===== src/rtl/spi_slave_rx.sv =====
// rtl/spi_slave_rx.sv - SPI mode-0 slave receiver with pin synchronisers and byte FIFO
module spi_slave_rx #(
    parameter int SYNC_STAGES = 2,
    parameter int DEPTH_LOG2  = 2
) (
    input  logic       clk,
    input  logic       reset,
    input  logic       nCS,
    input  logic       SCK,
    input  logic       MOSI,
    output logic [7:0] rx_data,
    output logic       rx_first,
    output logic       rx_valid,
    input  logic       rx_ready,
    output logic       overflow,
    input  logic       overflow_clr,
    output logic       partial
);
    localparam int DEPTH = 1 << DEPTH_LOG2;
    localparam logic [DEPTH_LOG2:0]   CNT_ONE  = (DEPTH_LOG2+1)'(1);
    localparam logic [DEPTH_LOG2:0]   CNT_FULL = (DEPTH_LOG2+1)'(DEPTH);
    localparam logic [DEPTH_LOG2-1:0] PTR_ONE  = DEPTH_LOG2'(1);

    logic [SYNC_STAGES-1:0] ncs_sync, sck_sync, mosi_sync;
    // Tracks which synchroniser stages hold real pin samples rather than reset fill.
    logic [SYNC_STAGES:0]   ncs_vld;
    logic                   ncs_prev, sck_prev;

    logic [7:0]             shift;
    logic [2:0]             bitcnt;
    logic                   first_pending;
    logic                   framing;

    logic [8:0]             mem [DEPTH];
    logic [DEPTH_LOG2-1:0]  wptr, rptr;
    logic [DEPTH_LOG2:0]    count;

    logic ncs_s, sck_s, mosi_s;
    logic cs_fall, cs_rise, sck_rise, byte_done;
    logic pop, push, full;
    logic [2:0] bitcnt_after;
    logic [7:0] byte_val;

    assign ncs_s  = ncs_sync[SYNC_STAGES-1];
    assign sck_s  = sck_sync[SYNC_STAGES-1];
    assign mosi_s = mosi_sync[SYNC_STAGES-1];

    // A frame only exists after a genuine nCS fall, so a reset taken mid-frame
    // stays deaf until the host deselects and reselects.
    assign cs_fall      = ncs_vld[SYNC_STAGES] & ncs_prev & ~ncs_s;
    assign cs_rise      = framing & ~ncs_prev & ncs_s;
    assign sck_rise     = framing & sck_s & ~sck_prev;
    assign byte_done    = sck_rise & (bitcnt == 3'd7);
    assign byte_val     = {shift[6:0], mosi_s};
    assign bitcnt_after = sck_rise ? bitcnt + 3'd1 : bitcnt;

    assign rx_valid = (count != '0);
    assign full     = (count == CNT_FULL);
    assign pop      = rx_valid & rx_ready;
    assign push     = byte_done & (~full | pop);
    assign rx_data  = rx_valid ? mem[rptr][7:0] : 8'd0;
    assign rx_first = rx_valid & mem[rptr][8];

    always_ff @(posedge clk) begin
        if (reset) begin
            ncs_sync  <= '1;
            sck_sync  <= '0;
            mosi_sync <= '0;
            ncs_vld   <= '0;
            ncs_prev  <= 1'b1;
            sck_prev  <= 1'b0;
        end else begin
            ncs_sync  <= {ncs_sync[SYNC_STAGES-2:0], nCS};
            sck_sync  <= {sck_sync[SYNC_STAGES-2:0], SCK};
            mosi_sync <= {mosi_sync[SYNC_STAGES-2:0], MOSI};
            ncs_vld   <= {ncs_vld[SYNC_STAGES-1:0], 1'b1};
            ncs_prev  <= ncs_s;
            sck_prev  <= sck_s;
        end
    end

    always_ff @(posedge clk) begin
        if (reset) begin
            shift         <= '0;
            bitcnt        <= '0;
            first_pending <= 1'b0;
            framing       <= 1'b0;
            partial       <= 1'b0;
            overflow      <= 1'b0;
            wptr          <= '0;
            rptr          <= '0;
            count         <= '0;
        end else begin
            partial <= 1'b0;
            if (cs_fall) begin
                bitcnt        <= '0;
                first_pending <= 1'b1;
                framing       <= 1'b1;
            end else begin
                if (sck_rise) begin
                    shift  <= byte_val;
                    bitcnt <= bitcnt_after;
                end
                if (byte_done)
                    first_pending <= 1'b0;
                // A final SCK edge seen with the deselect counts before it.
                if (cs_rise) begin
                    framing <= 1'b0;
                    bitcnt  <= '0;
                    if (bitcnt_after != 3'd0)
                        partial <= 1'b1;
                end
            end

            if (byte_done && !push)
                overflow <= 1'b1;
            else if (overflow_clr)
                overflow <= 1'b0;

            if (push)
                wptr <= wptr + PTR_ONE;
            if (pop)
                rptr <= rptr + PTR_ONE;
            case ({push, pop})
                2'b10:   count <= count + CNT_ONE;
                2'b01:   count <= count - CNT_ONE;
                default: count <= count;
            endcase
        end
    end

    always_ff @(posedge clk) begin
        if (push)
            mem[wptr] <= {first_pending, byte_val};
    end
endmodule

===== config.mk =====
export PLATFORM = ihp-sg13g2
export DESIGN_NAME = spi_slave_rx
export DESIGN_NICKNAME = d
export VERILOG_FILES = /design/src/rtl/spi_slave_rx.sv
export SDC_FILE = /design/constraint.sdc
export NUM_CORES = 1
export LEC_CHECK = 0
export BUFFER_PORTS_ARGS = -buffer_cell sg13g2_buf_1
export CAP_MARGIN = 10
export CORE_AREA = 22 22 122 125
export DETAILED_ROUTE_END_ITERATION = 8
export DIE_AREA = 0 0 144 147
export PLACE_DENSITY = 0.8
export SKIP_CTS_REPAIR_TIMING = 1
export SYNTH_ARGS = -nofsm -noshare
export SYNTH_HDL_FRONTEND = slang
export SYNTH_SLANG_ARGS = --single-unit

===== constraint.sdc =====
create_clock -name clk -period 1.4 [get_ports clk]
set_input_delay 0.28 -clock clk [delete_from_list [all_inputs] [get_ports clk]]
set_output_delay 0.28 -clock clk [all_outputs]
set_load 0.1 [all_outputs]

# Word level (Yosys, flattened, before mapping)

Memory sizes are Yosys's and may differ from the RTL's. A register that Yosys moved wholly into a read port is not among the register bits.
Index checks and enable logic that the tools add are counted.

Add/subtract/negate cells: 5
Equality and inequality tests: 4
Muxes and demuxes: 15
Bitwise logic cells: 17
Reductions and logical operators: 11

Operators with widths:

| cell                  | count |
|---|---|
| $and A1 B1 Y1         | 10 |
| $mux W1               | 10 |
| $mux W8               | 1 |
| $reduce_bool A2 Y1    | 4 |
| $add A3 B1 Y3 const B | 2 |
| $eq A3 B3 Y1 const B  | 2 |
| $not A1 Y1            | 6 |
| $pmux W3 S2           | 1 |
| $reduce_bool A3 Y1    | 2 |
| $reduce_or A3 Y1      | 2 |
| $add A2 B1 Y2 const B | 2 |
| $mux W2               | 2 |
| $mux W3               | 1 |
| $sub A3 B1 Y3 const B | 1 |
| $eq A2 B1 Y1 const B  | 1 |
| $eq A2 B2 Y1 const B  | 1 |
| $reduce_and A2 Y1     | 1 |
| $logic_and A1 B1 Y1   | 1 |
| $logic_not A1 Y1      | 1 |
| $or A1 B1 Y1          | 1 |

Register bits after elaboration: 32
RAM bits: 36
Output and inout bits: 12
Word-level logic and storage cells: 69
Memories: 1

Memories:

| memory | words | bits a word | rd ports | clocked after Yosys merged registers in | write ports | RTL line | RTL |
|---|---|---|---|---|---|---|---|
| mem    | 4     | 9           | 1        | 1                                       | 1           | 34       | `logic [8:0] mem [DEPTH];` |

# Logic depth before layout (Yosys ltp)

Gate-level depths: netlist of run 1.

Depth in word-level cells: 7
Gate-level depth with buffers: 7
Gate-level depth less buffers: 4

# Worst setup path after synthesis of run 1

OpenSTA, ideal clock, no wires.

Kind: flip-flop to output port
Start: register count[0]
End: output port rx_data[0]
Data arrival time: 1.199 ns
Required time: 1.120 ns
Setup slack: -0.079 ns
Stages on the path, launching flop included: 4
Path through: dfrbpq_1 or3_1 buf_1 and2_1

Word-level cells in the longest chain between the ends: 2

Ends and longest elaborated chain:

| element                | RTL line | RTL |
|---|---|---|
| start, declared        | 36       | `logic [DEPTH_LOG2:0] count;` |
| start signal, assigned | 125      | `2'b10: count <= count + CNT_ONE;` |
| start signal, assigned | 126      | `2'b01: count <= count - CNT_ONE;` |
| start signal, assigned | 127      | `default: count <= count;` |
| $reduce_bool A3 Y1     | 57       | `assign rx_valid = (count != '0);` |
| named net rx_valid     | 13       | `output logic rx_valid,` |
| $mux W8                | 61       | `assign rx_data = rx_valid ? mem[rptr][7:0] : 8'd0;` |
| end, declared          | 11       | `output logic [7:0] rx_data,` |

The timed path passes the listed nets, and every way through them passes these cells.

# Worst setup path after layout of run 1

Start: register count[1]
End: output port rx_first

Word-level cells in the longest chain between the ends: 2

Ends and longest elaborated chain:

| element            | RTL line | RTL |
|---|---|---|
| $reduce_bool A3 Y1 | 57       |  |
| $and A1 B1 Y1      | 62       | `assign rx_first = rx_valid & mem[rptr][8];` |
| end, declared      | 12       | `output logic rx_first,` |

No other way between the ends.

==> results of run 1 <==
[per-stage QoR]
stage               setup WS (ps)  hold slack [ps]
finish                       51.8             90.6
global route                -21.3             60.5
CTS                          -123             80.6
detailed placement            126              251
global placement              149              249
floorplan                    6.77              246
[layer usage]
layer | vias up | share of wire | GRT usage
Metal1 | 1118 | - | -
Metal5 | - | 0 | 0
Metal3 | 42 | 0.36 | 0.0740
Metal4 | 0 | 0.025 | 0
Metal2 | 896 | 0.61 | 0.188
[worst max-delay path: cells and delay by family, from the launching register on]
kind	cells	cell delay, ps
flops	1	190
simple gates	2	270
buf+inv	3	270
[registers in the layout, indices dropped and copies added (netlist names), 2 cells and up, named ones only]
name	flops
bitcnt	3
count	3
mem	36
mosi_sync	2
ncs_sync	2
ncs_vld	3
rptr	2
sck_sync	2
shift	7
wptr	2
[cells in the final DEF (no fill, tap or decap), types with 3 or more instances in the layout]
cell,instances
nor2_1,15
dfrbpq_1,66
o21ai_1,6
buf_1,22
nand2b_1,4
mux4_1,9
and3_1,4
or2_1,5
inv_1,18
nor4_1,4
nand4_1,6
buf_4,4
and2_2,9
nand3b_1,3
tiehi,70
a21oi_1,11
nand3_1,5
nand2_1,19
buf_8,27
xnor2_1,3
buf_16,4
nor2b_1,11
mux2_1,37
dfrbpq_2,4
[cell type report]
type                    count  area share
clock buffers              17      0.0545
clock inverters            10     0.00757
inverters                   8     0.00606
multi-input cells         161       0.294
flip-flops and latches     70       0.478
tie cells                  70      0.0707
repair buffers             40      0.0896
[path summary, 6_finish.rpt]
kind	from	end	slack, ps
worst max-delay path	count[1]$_SDFFE_PP0P_	rx_first	50
worst max register to register	bitcnt[1]$_SDFFE_PP0P_	mem[0][5]$_DFFE_PP_	110
worst min-delay path	SCK	sck_sync[0]$_SDFF_PP0_	90
worst min register to register	ncs_vld[1]$_SDFF_PP0_	ncs_vld[2]$_SDFF_PP0_	260
[cell families after synthesis]
logic type / count (synthesis)
simple gates: 90
buf+inv: 20
other cells: 1
flops: 70
compound gates: 20
xor+xnor: 5
mux: 46
[power by group]
part           internal [mW]  switching (mW)
clock network          0.882           0.548
logic                 0.0139          0.0418
registers               2.71         0.00393
==> results.tsv, run 1 <==
stage	metric	value	unit
grt	antenna_found_initial	0	
synth	ys_types	31	
grt	gr-total-overflow	0	
detailed_routing	drt_iter0_markers	64	
worst_setup_path	cpPeakStageDelay	190	ps
detailed_routing	wl_per_cell	23.7	um
finish	layout.nets	375	
worst_setup_path	worstPathRequired	1120	ps
detailed_routing	wl	8.91	mm
synth	synth_area_leaders	dfrbpq_1 (60%), mux2_1 (12%), mux4_1 (6.0%)	
place	hpwl	6.54	mm
timing	hold_viol_final	0	
finish	final_area	7190	um2
grt	grt_pass1_vias	2142	
place	io_buffers	18	
place	place_area	6570	um2
floorplanning	rows	27	
detailed_routing	drc	0	
power	p_leak	238	nW
place	dp.cells	347	
synth	synth_comb_area_leader	multiplexers	
finish	post-route-util	0.706	
place	gp_congestion	0.479	
cts	cts_inserted_buffers	17	
cts	clock_latency	330	ps
power	power	4.20	mW
power	powerDensity	584	nW/um2
worst_setup_path	start_kind	flip-flop	
detailed_routing	dr.pass1.iters	4	
floorplanning	die_w	144	um
floorplanning	die-area	21200	um2
synth	synth_common_cells	dfrbpq_1 (70), mux2_1 (37), nand2_1 (19), nor2_1 (15)	
synth	synth-simple-area-share	0.143	
finish	num_antenna_cells	0	
synth	yosysTopAreaCell	dfrbpq_1	
worst_setup_path	slowest_stage	dfrbpq_2	
worst_hold_path	worstHoldPathType	primary input to flip-flop	
detailed_routing	drt-metal2-wl	5.47	mm
worst_setup_path	worst_ep_arrival_time	1070	ps
detailed_routing	vias_per_cell	5.47	
finish	stdcell_count	376	
worst_hold_path	whs_path_depth	2	
synth	synth_seq_cells	70	
timing	rsz0062_at_grt	true	
finish	drive_above_1_share	0.133	
synth	seq_area_frac_synth	0.600	
worst_setup_path	endpoint_kind	output port	
finish	seqCellArea	3440	um2
synth	yosysMostFrequentCell	dfrbpq_1	
synth	synthCells	252	
detailed_routing	dr_wl_metal4	223	um
grt	grt_start_max_net_pins	17	
timing	post-route-min-period	1350	ps
synth	synth_xor_area_frac	0.0127	
finish	area_growth	25.8	%
finish	fillers	447	
timing	drv_fanout	1	
synth	muxShareOfSynthArea	0.177	
detailed_routing	postRouteAntennaNets	0	
timing	slew_headroom	0.831	
floorplanning	fp.coreArea	10200	um2
timing	finalSetupViolations	0	
timing	worst_pin_slew	424	ps
cts	cts_root_buffer	buf_4	
worst_setup_path	crit_type	flip-flop to output port	
run_status	violations	fanout limit	
cts	cts_sinks	70	
run_status	outcome	finished, violations left	
timing	timing.fmax	0.742	GHz
floorplanning	die_y	147	um
worst_setup_path	path_cells	buf_8 > or3_1 > buf_4 > and2_2 > buf_16	
timing	finalSetupTns	0	ps
worst_setup_path	worst_r2r_path_depth	5	
worst_setup_path	cp_max_fo	4	
detailed_routing	dr_wl_metal3	3.22	mm
grt	track_usage	0.0614	
cts	cts_max_level	4	
finish	multi_input_area	2110	um2
timing	drv_slew	0	
synth	synth-compound-area-share	0.0336	
cts	clk_path_buf_depth	2	
cts	tritoncts	built	
timing	skew	3.77	ps
timing	fin_crit_sh	0.963	
floorplanning	num_io_pins	19	
run	drv_cap	0	
synth	avgSynthCellArea	22.7	um2
detailed_routing	vias	2056	
floorplanning	tap_cells	0	
synth	syn_area	5720	um2
synth	yosys_warnings	1	
power	irDropWorstVdd	4.16	mV
synth	synth_flop_cell	dfrbpq_1	
floorplanning	initial_core_util	0.561	
synth	synth_top_area_share	0.600	
cts	path_clk_slew	30	ps
grt	grt_pass1_wl	14.1	mm
Power figures use the tool's default switching activity.
==> run 2, diff against run 1 <==
--- a/config.mk
+++ b/config.mk
@@ -5,11 +5,11 @@
 export SDC_FILE = /design/constraint.sdc
 export NUM_CORES = 1
 export LEC_CHECK = 0
-export BUFFER_PORTS_ARGS = -buffer_cell sg13g2_buf_1
 export CAP_MARGIN = 10
-export CORE_AREA = 22 22 122 125
+export CORE_AREA = 22 22 120 123
 export DETAILED_ROUTE_END_ITERATION = 8
-export DIE_AREA = 0 0 144 147
+export DIE_AREA = 0 0 142 145
+export DONT_BUFFER_PORTS = 1
 export PLACE_DENSITY = 0.8
 export SKIP_CTS_REPAIR_TIMING = 1
 export SYNTH_ARGS = -nofsm -noshare
==> constraint.sdc (replaced) <==
create_clock -name clk -period 1.52 [get_ports clk]
set_input_delay 0.304 -clock clk [delete_from_list [all_inputs] [get_ports clk]]
set_output_delay 0.304 -clock clk [all_outputs]
set_load 0.1 [all_outputs]
==> run 2 against run 1 <==
Effect of this change: the flow still finishes with violations (fanout limit); global-route usage fell by 0.43 points; design area fell by 4.5%; first-iteration DRC count rose by 59%; critical path depth fell by 1; highest routed layer unchanged; sequential cell count did not move; sequential share of layout area rose by 2.1 points; wire length fell by 9.3%.
==> results.tsv, run 2 (synthesized netlist as in run 1, its figures left out) <==
stage	metric	value	unit
cts	path_clk_slew	30	ps
place	io_buffers	0	
power	power	3.86	mW
timing	finalSetupViolations	0	
worst_setup_path	crit_type	flip-flop to output port	
detailed_routing	wl	8.08	mm
finish	layout.nets	359	
floorplanning	rows	26	
cts	clock_latency	340	ps
timing	fin_crit_sh	0.953	
worst_hold_path	worstHoldPathType	primary input to flip-flop	
finish	largestRegisters	mem: 36 flops, shift: 7 flops	
floorplanning	die_w	142	um
power	irDropWorstVdd	6.04	mV
timing	drv_slew	0	
detailed_routing	drt_iter0_markers	102	
timing	hold_ws	21.1	ps
run	drv_cap	0	
detailed_routing	dr_wl_metal4	139	um
detailed_routing	drt-metal2-wl	4.74	mm
timing	drv_fanout	1	
grt	gr-total-overflow	0	
run_status	violations	fanout limit	
floorplanning	die-area	20600	um2
place	gp_congestion	0.474	
worst_setup_path	cp_max_fo	8	
detailed_routing	dr_wl_metal3	3.20	mm
cts	cts_sinks	70	
finish	max_flop_register	mem	
place	hpwl	5.76	mm
floorplanning	tap_cells	0	
worst_setup_path	start_kind	flip-flop	
grt	antenna_found_initial	0	
floorplanning	initial_core_util	0.594	
cts	clk_path_buf_depth	2	
worst_setup_path	worst_ep_arrival_time	1140	ps
finish	drive_above_1_share	0.0944	
floorplanning	die_y	145	um
cts	cts_inserted_buffers	17	
grt	track_usage	0.0571	
floorplanning	fp.coreArea	9620	um2
worst_setup_path	worstPathRequired	1220	ps
finish	final_area	6870	um2
run_status	outcome	finished, violations left	
detailed_routing	wl_per_cell	22.4	um
detailed_routing	dr.pass1.iters	4	
grt	grt_pass1_vias	2070	
detailed_routing	drc	0	
timing	timing.fmax	0.690	GHz
power	powerDensity	562	nW/um2
finish	largest_register_ffs	36	
detailed_routing	vias	1954	
timing	worst_pin_slew	437	ps
finish	num_antenna_cells	0	
timing	slew_headroom	0.826	
worst_setup_path	endpoint_kind	output port	
timing	post-route-min-period	1450	ps
cts	cts_max_level	4	
grt	grt_pass1_wl	12.8	mm
finish	mostFrequentLayoutCells	dfrbpq_1 (70), tiehi (70), mux2_1 (37)	
timing	skew	4.19	ps
cts	tritoncts	built	
floorplanning	num_io_pins	19	
finish	area_growth	20.2	%
timing	hold_viol_final	0	
cts	cts_root_buffer	buf_4	
detailed_routing	postRouteAntennaNets	0	
power	p_leak	218	nW
grt	grt_start_max_net_pins	32	
place	place_area	6400	um2
detailed_routing	vias_per_cell	5.43	
run 2: report_power, final:
part,total (mW),switching (mW),internal [mW]
registers,2.50,0.00375,2.49
logic,0.0352,0.0265,0.00864
clock network,1.32,0.511,0.813
run 2: area by class of cell:
cell class              count  area, um2
clock buffers              17        392
clock inverters            10       54.4
fillers                   405       2750
inverters                   8       43.5
multi-input cells         161       2100
flip-flops and latches     70       3430
tie cells                  70        508
repair buffers             24        345
run 2: path summary, 6_finish.rpt:
path,startpoint,to,slack [ps],depth (start not counted)
max,count[0]$_SDFFE_PP0P_,rx_first,70,4
max reg2reg,bitcnt[1]$_SDFFE_PP0P_,mem[3][1]$_DFFE_PP_,260,5
min,reset,shift[4]$_SDFFE_PP0P_,20,1
min reg2reg,mosi_sync[0]$_SDFF_PP0_,mosi_sync[1]$_SDFF_PP0_,250,1
run 2: stage by stage:
| stage | utilization | setup slack [ps] | instances | setup TNS (ps) |
|---|---|---|---|---|
| after floorplan | - | 17.1 | 321 | 0 |
| after global placement | 0.665 | 294 | 332 | 0 |
| after detailed placement | 0.665 | 275 | 332 | 0 |
| after CTS | 0.712 | -47.8 | 359 | -327 |
| after global routing | 0.714 | -11.7 | 360 | -25.4 |
| final | 0.714 | 71.4 | 360 | 0 |
run 2: worst max-delay path: stages, from the launching register on:
cell      delay [ps]
dfrbpq_1         240
or3_2            210
buf_1            130
and2_1           110
buf_8            110
run 2: per-layer routing:
metal / share of wire / up-vias / global-route usage
Metal4: 0.017 / 0 / 0
Metal2: 0.59 / 842 / 0.151
Metal5: 0 / - / 0
Metal1: - / 1083 / -
Metal3: 0.40 / 29 / 0.0850
==> run 3, diff against run 2 <==
--- a/config.mk
+++ b/config.mk
@@ -6,11 +6,12 @@
 export NUM_CORES = 1
 export LEC_CHECK = 0
 export CAP_MARGIN = 10
-export CORE_AREA = 22 22 120 123
+export CORE_AREA = 22 22 121 124
 export DETAILED_ROUTE_END_ITERATION = 8
-export DIE_AREA = 0 0 142 145
+export DIE_AREA = 0 0 143 146
 export DONT_BUFFER_PORTS = 1
-export PLACE_DENSITY = 0.8
+export HOLD_SLACK_MARGIN = 0.15
+export PLACE_DENSITY = 0.79
 export SKIP_CTS_REPAIR_TIMING = 1
 export SYNTH_ARGS = -nofsm -noshare
 export SYNTH_HDL_FRONTEND = slang
==> run 3 against run 2 <==
Effect of this change: the flow still finishes with violations (fanout limit); maximum frequency up 0.24%; sequential power about the same; critical path depth unchanged; setup slack better by 3.4 ps; design area up 2.5%; sequential cell count unchanged; non-clock buffer count up 11; cell count up 3.1%; critical path type unchanged; critical endpoint is now rx_data[7].
==> results.tsv, run 3 (synthesized netlist as in run 1, its figures left out) <==
stage	metric	value	unit
timing	rsz0062_at_grt	false	
floorplanning	rows	26	
detailed_routing	drc	0	
floorplanning	die_w	143	um
detailed_routing	vias_per_cell	5.46	
place	io_buffers	0	
grt	antenna_found_initial	0	
finish	layout.nets	370	
place	gp_congestion	0.485	
detailed_routing	vias	2026	
floorplanning	initial_core_util	0.588	
detailed_routing	postRouteAntennaNets	0	
run_status	outcome	finished, violations left	
cts	tritoncts	built	
cts	cts_inserted_buffers	17	
grt	grt_pass1_vias	2091	
cts	cts_root_buffer	buf_4	
finish	fillers	419	
finish	num_antenna_cells	0	
timing	drv_fanout	2	
timing	drv_slew	0	
worst_hold_path	worstHoldPathType	primary input to flip-flop	
grt	track_usage	0.0581	
cts	clock_latency	330	ps
run_status	violations	fanout limit	
worst_setup_path	crit_type	flip-flop to output port	
timing	hold_viol_final	0	
worst_setup_path	worstPathRequired	1220	ps
detailed_routing	wl	8.45	mm
run	drv_cap	0	
grt	grt_start_max_net_pins	32	
power	power	3.87	mW
worst_setup_path	endpoint_kind	output port	
floorplanning	tap_cells	0	
timing	timing.fmax	0.692	GHz
worst_setup_path	cp_max_fo	6	
timing	slew_headroom	0.816	
timing	finalSetupViolations	0	
detailed_routing	dr.pass1.iters	4	
grt	grt_pass1_wl	13.0	mm
timing	skew	3.34	ps
finish	max_flop_register	mem	
floorplanning	fp.coreArea	9720	um2
detailed_routing	wl_per_cell	22.8	um
grt	gr-total-overflow	0	
place	place_area	6420	um2
finish	drive_above_1_share	0.0943	
power	p_leak	213	nW
cts	cts_sinks	70	
finish	largest_register_ffs	36	
worst_setup_path	start_kind	flip-flop	
place	hpwl	5.99	mm
finish	largestRegisters	mem: 36 flops, shift: 7 flops	
timing	worst_pin_slew	462	ps
power	powerDensity	550	nW/um2
timing	post-route-min-period	1450	ps
cts	cts_max_level	4	
floorplanning	die-area	20900	um2
power	irDropWorstVdd	5.25	mV
finish	layout_commonest_cell	tiehi	
cts	path_clk_slew	30	ps
detailed_routing	drt_iter0_markers	131	
worst_setup_path	worst_ep_arrival_time	1140	ps
finish	area_growth	23.2	%
timing	hold_ws	169	ps
floorplanning	die_y	146	um
finish	mostFrequentLayoutCells	tiehi (70), dfrbpq_1 (69), mux2_1 (37)	
cts	clk_path_buf_depth	2	
finish	final_area	7040	um2
floorplanning	num_io_pins	19	
timing	fin_crit_sh	0.951	
-- run 3: cell count changes in the layout (fill, tap and decap cells not counted), sizes merged --
cell	previous run	this run
dlygate4sd3	0	10
buf	41	42
-- run 3: path summary, 6_finish.rpt --
check,startpoint,endpoint,slack [ps],cells past startpoint
setup reg to reg,framing$_SDFFE_PP0P_,mem[0][4]$_DFFE_PP_,190,6
hold / removal,rx_ready,flip-flop,170,3
setup / recovery,flip-flop,rx_data[7],70,4
hold reg to reg,ncs_vld[1]$_SDFF_PP0_,ncs_vld[2]$_SDFF_PP0_,260,1
-- run 3: layout make-up --
class                      instances  area, um2  area share
clock buffer                      17        392      0.0557
clock inverter                    10       54.4     0.00773
inverter                           8       43.5     0.00618
multi-input combinational        161       2100       0.298
sequential                        70       3430       0.487
tie                               70        508      0.0721
timing repair buffer              35        515      0.0732
-- run 3: worst max-delay path: stages, from the launching register on --
cell	delay [ps]
dfrbpq_2	260
buf_8	130
mux4_1	220
and2_1	90
buf_8	110
-- run 3: power breakdown --
part           internal (mW)  switching, mW
clock network          0.812          0.507
logic                 0.0201         0.0345
registers               2.49        0.00382
-- run 3: through the flow --
step	utilization	setup WS, ps	instances	setup TNS, ps
floorplan	-	17.1	321	0
detailed placement	0.660	216	333	0
finish	0.725	74.9	371	0
global route	0.725	4.75	371	0
global placement	0.660	205	333	0
CTS	0.706	-116	360	-578
-- run 3: layer usage --
layer,wire (um),vias to the layer above,GRT usage
Metal1,-,1109,-
Metal2,4730,892,0.152
Metal3,3530,23,0.0864
Metal4,189,2,0.00155
Metal5,1,-,0
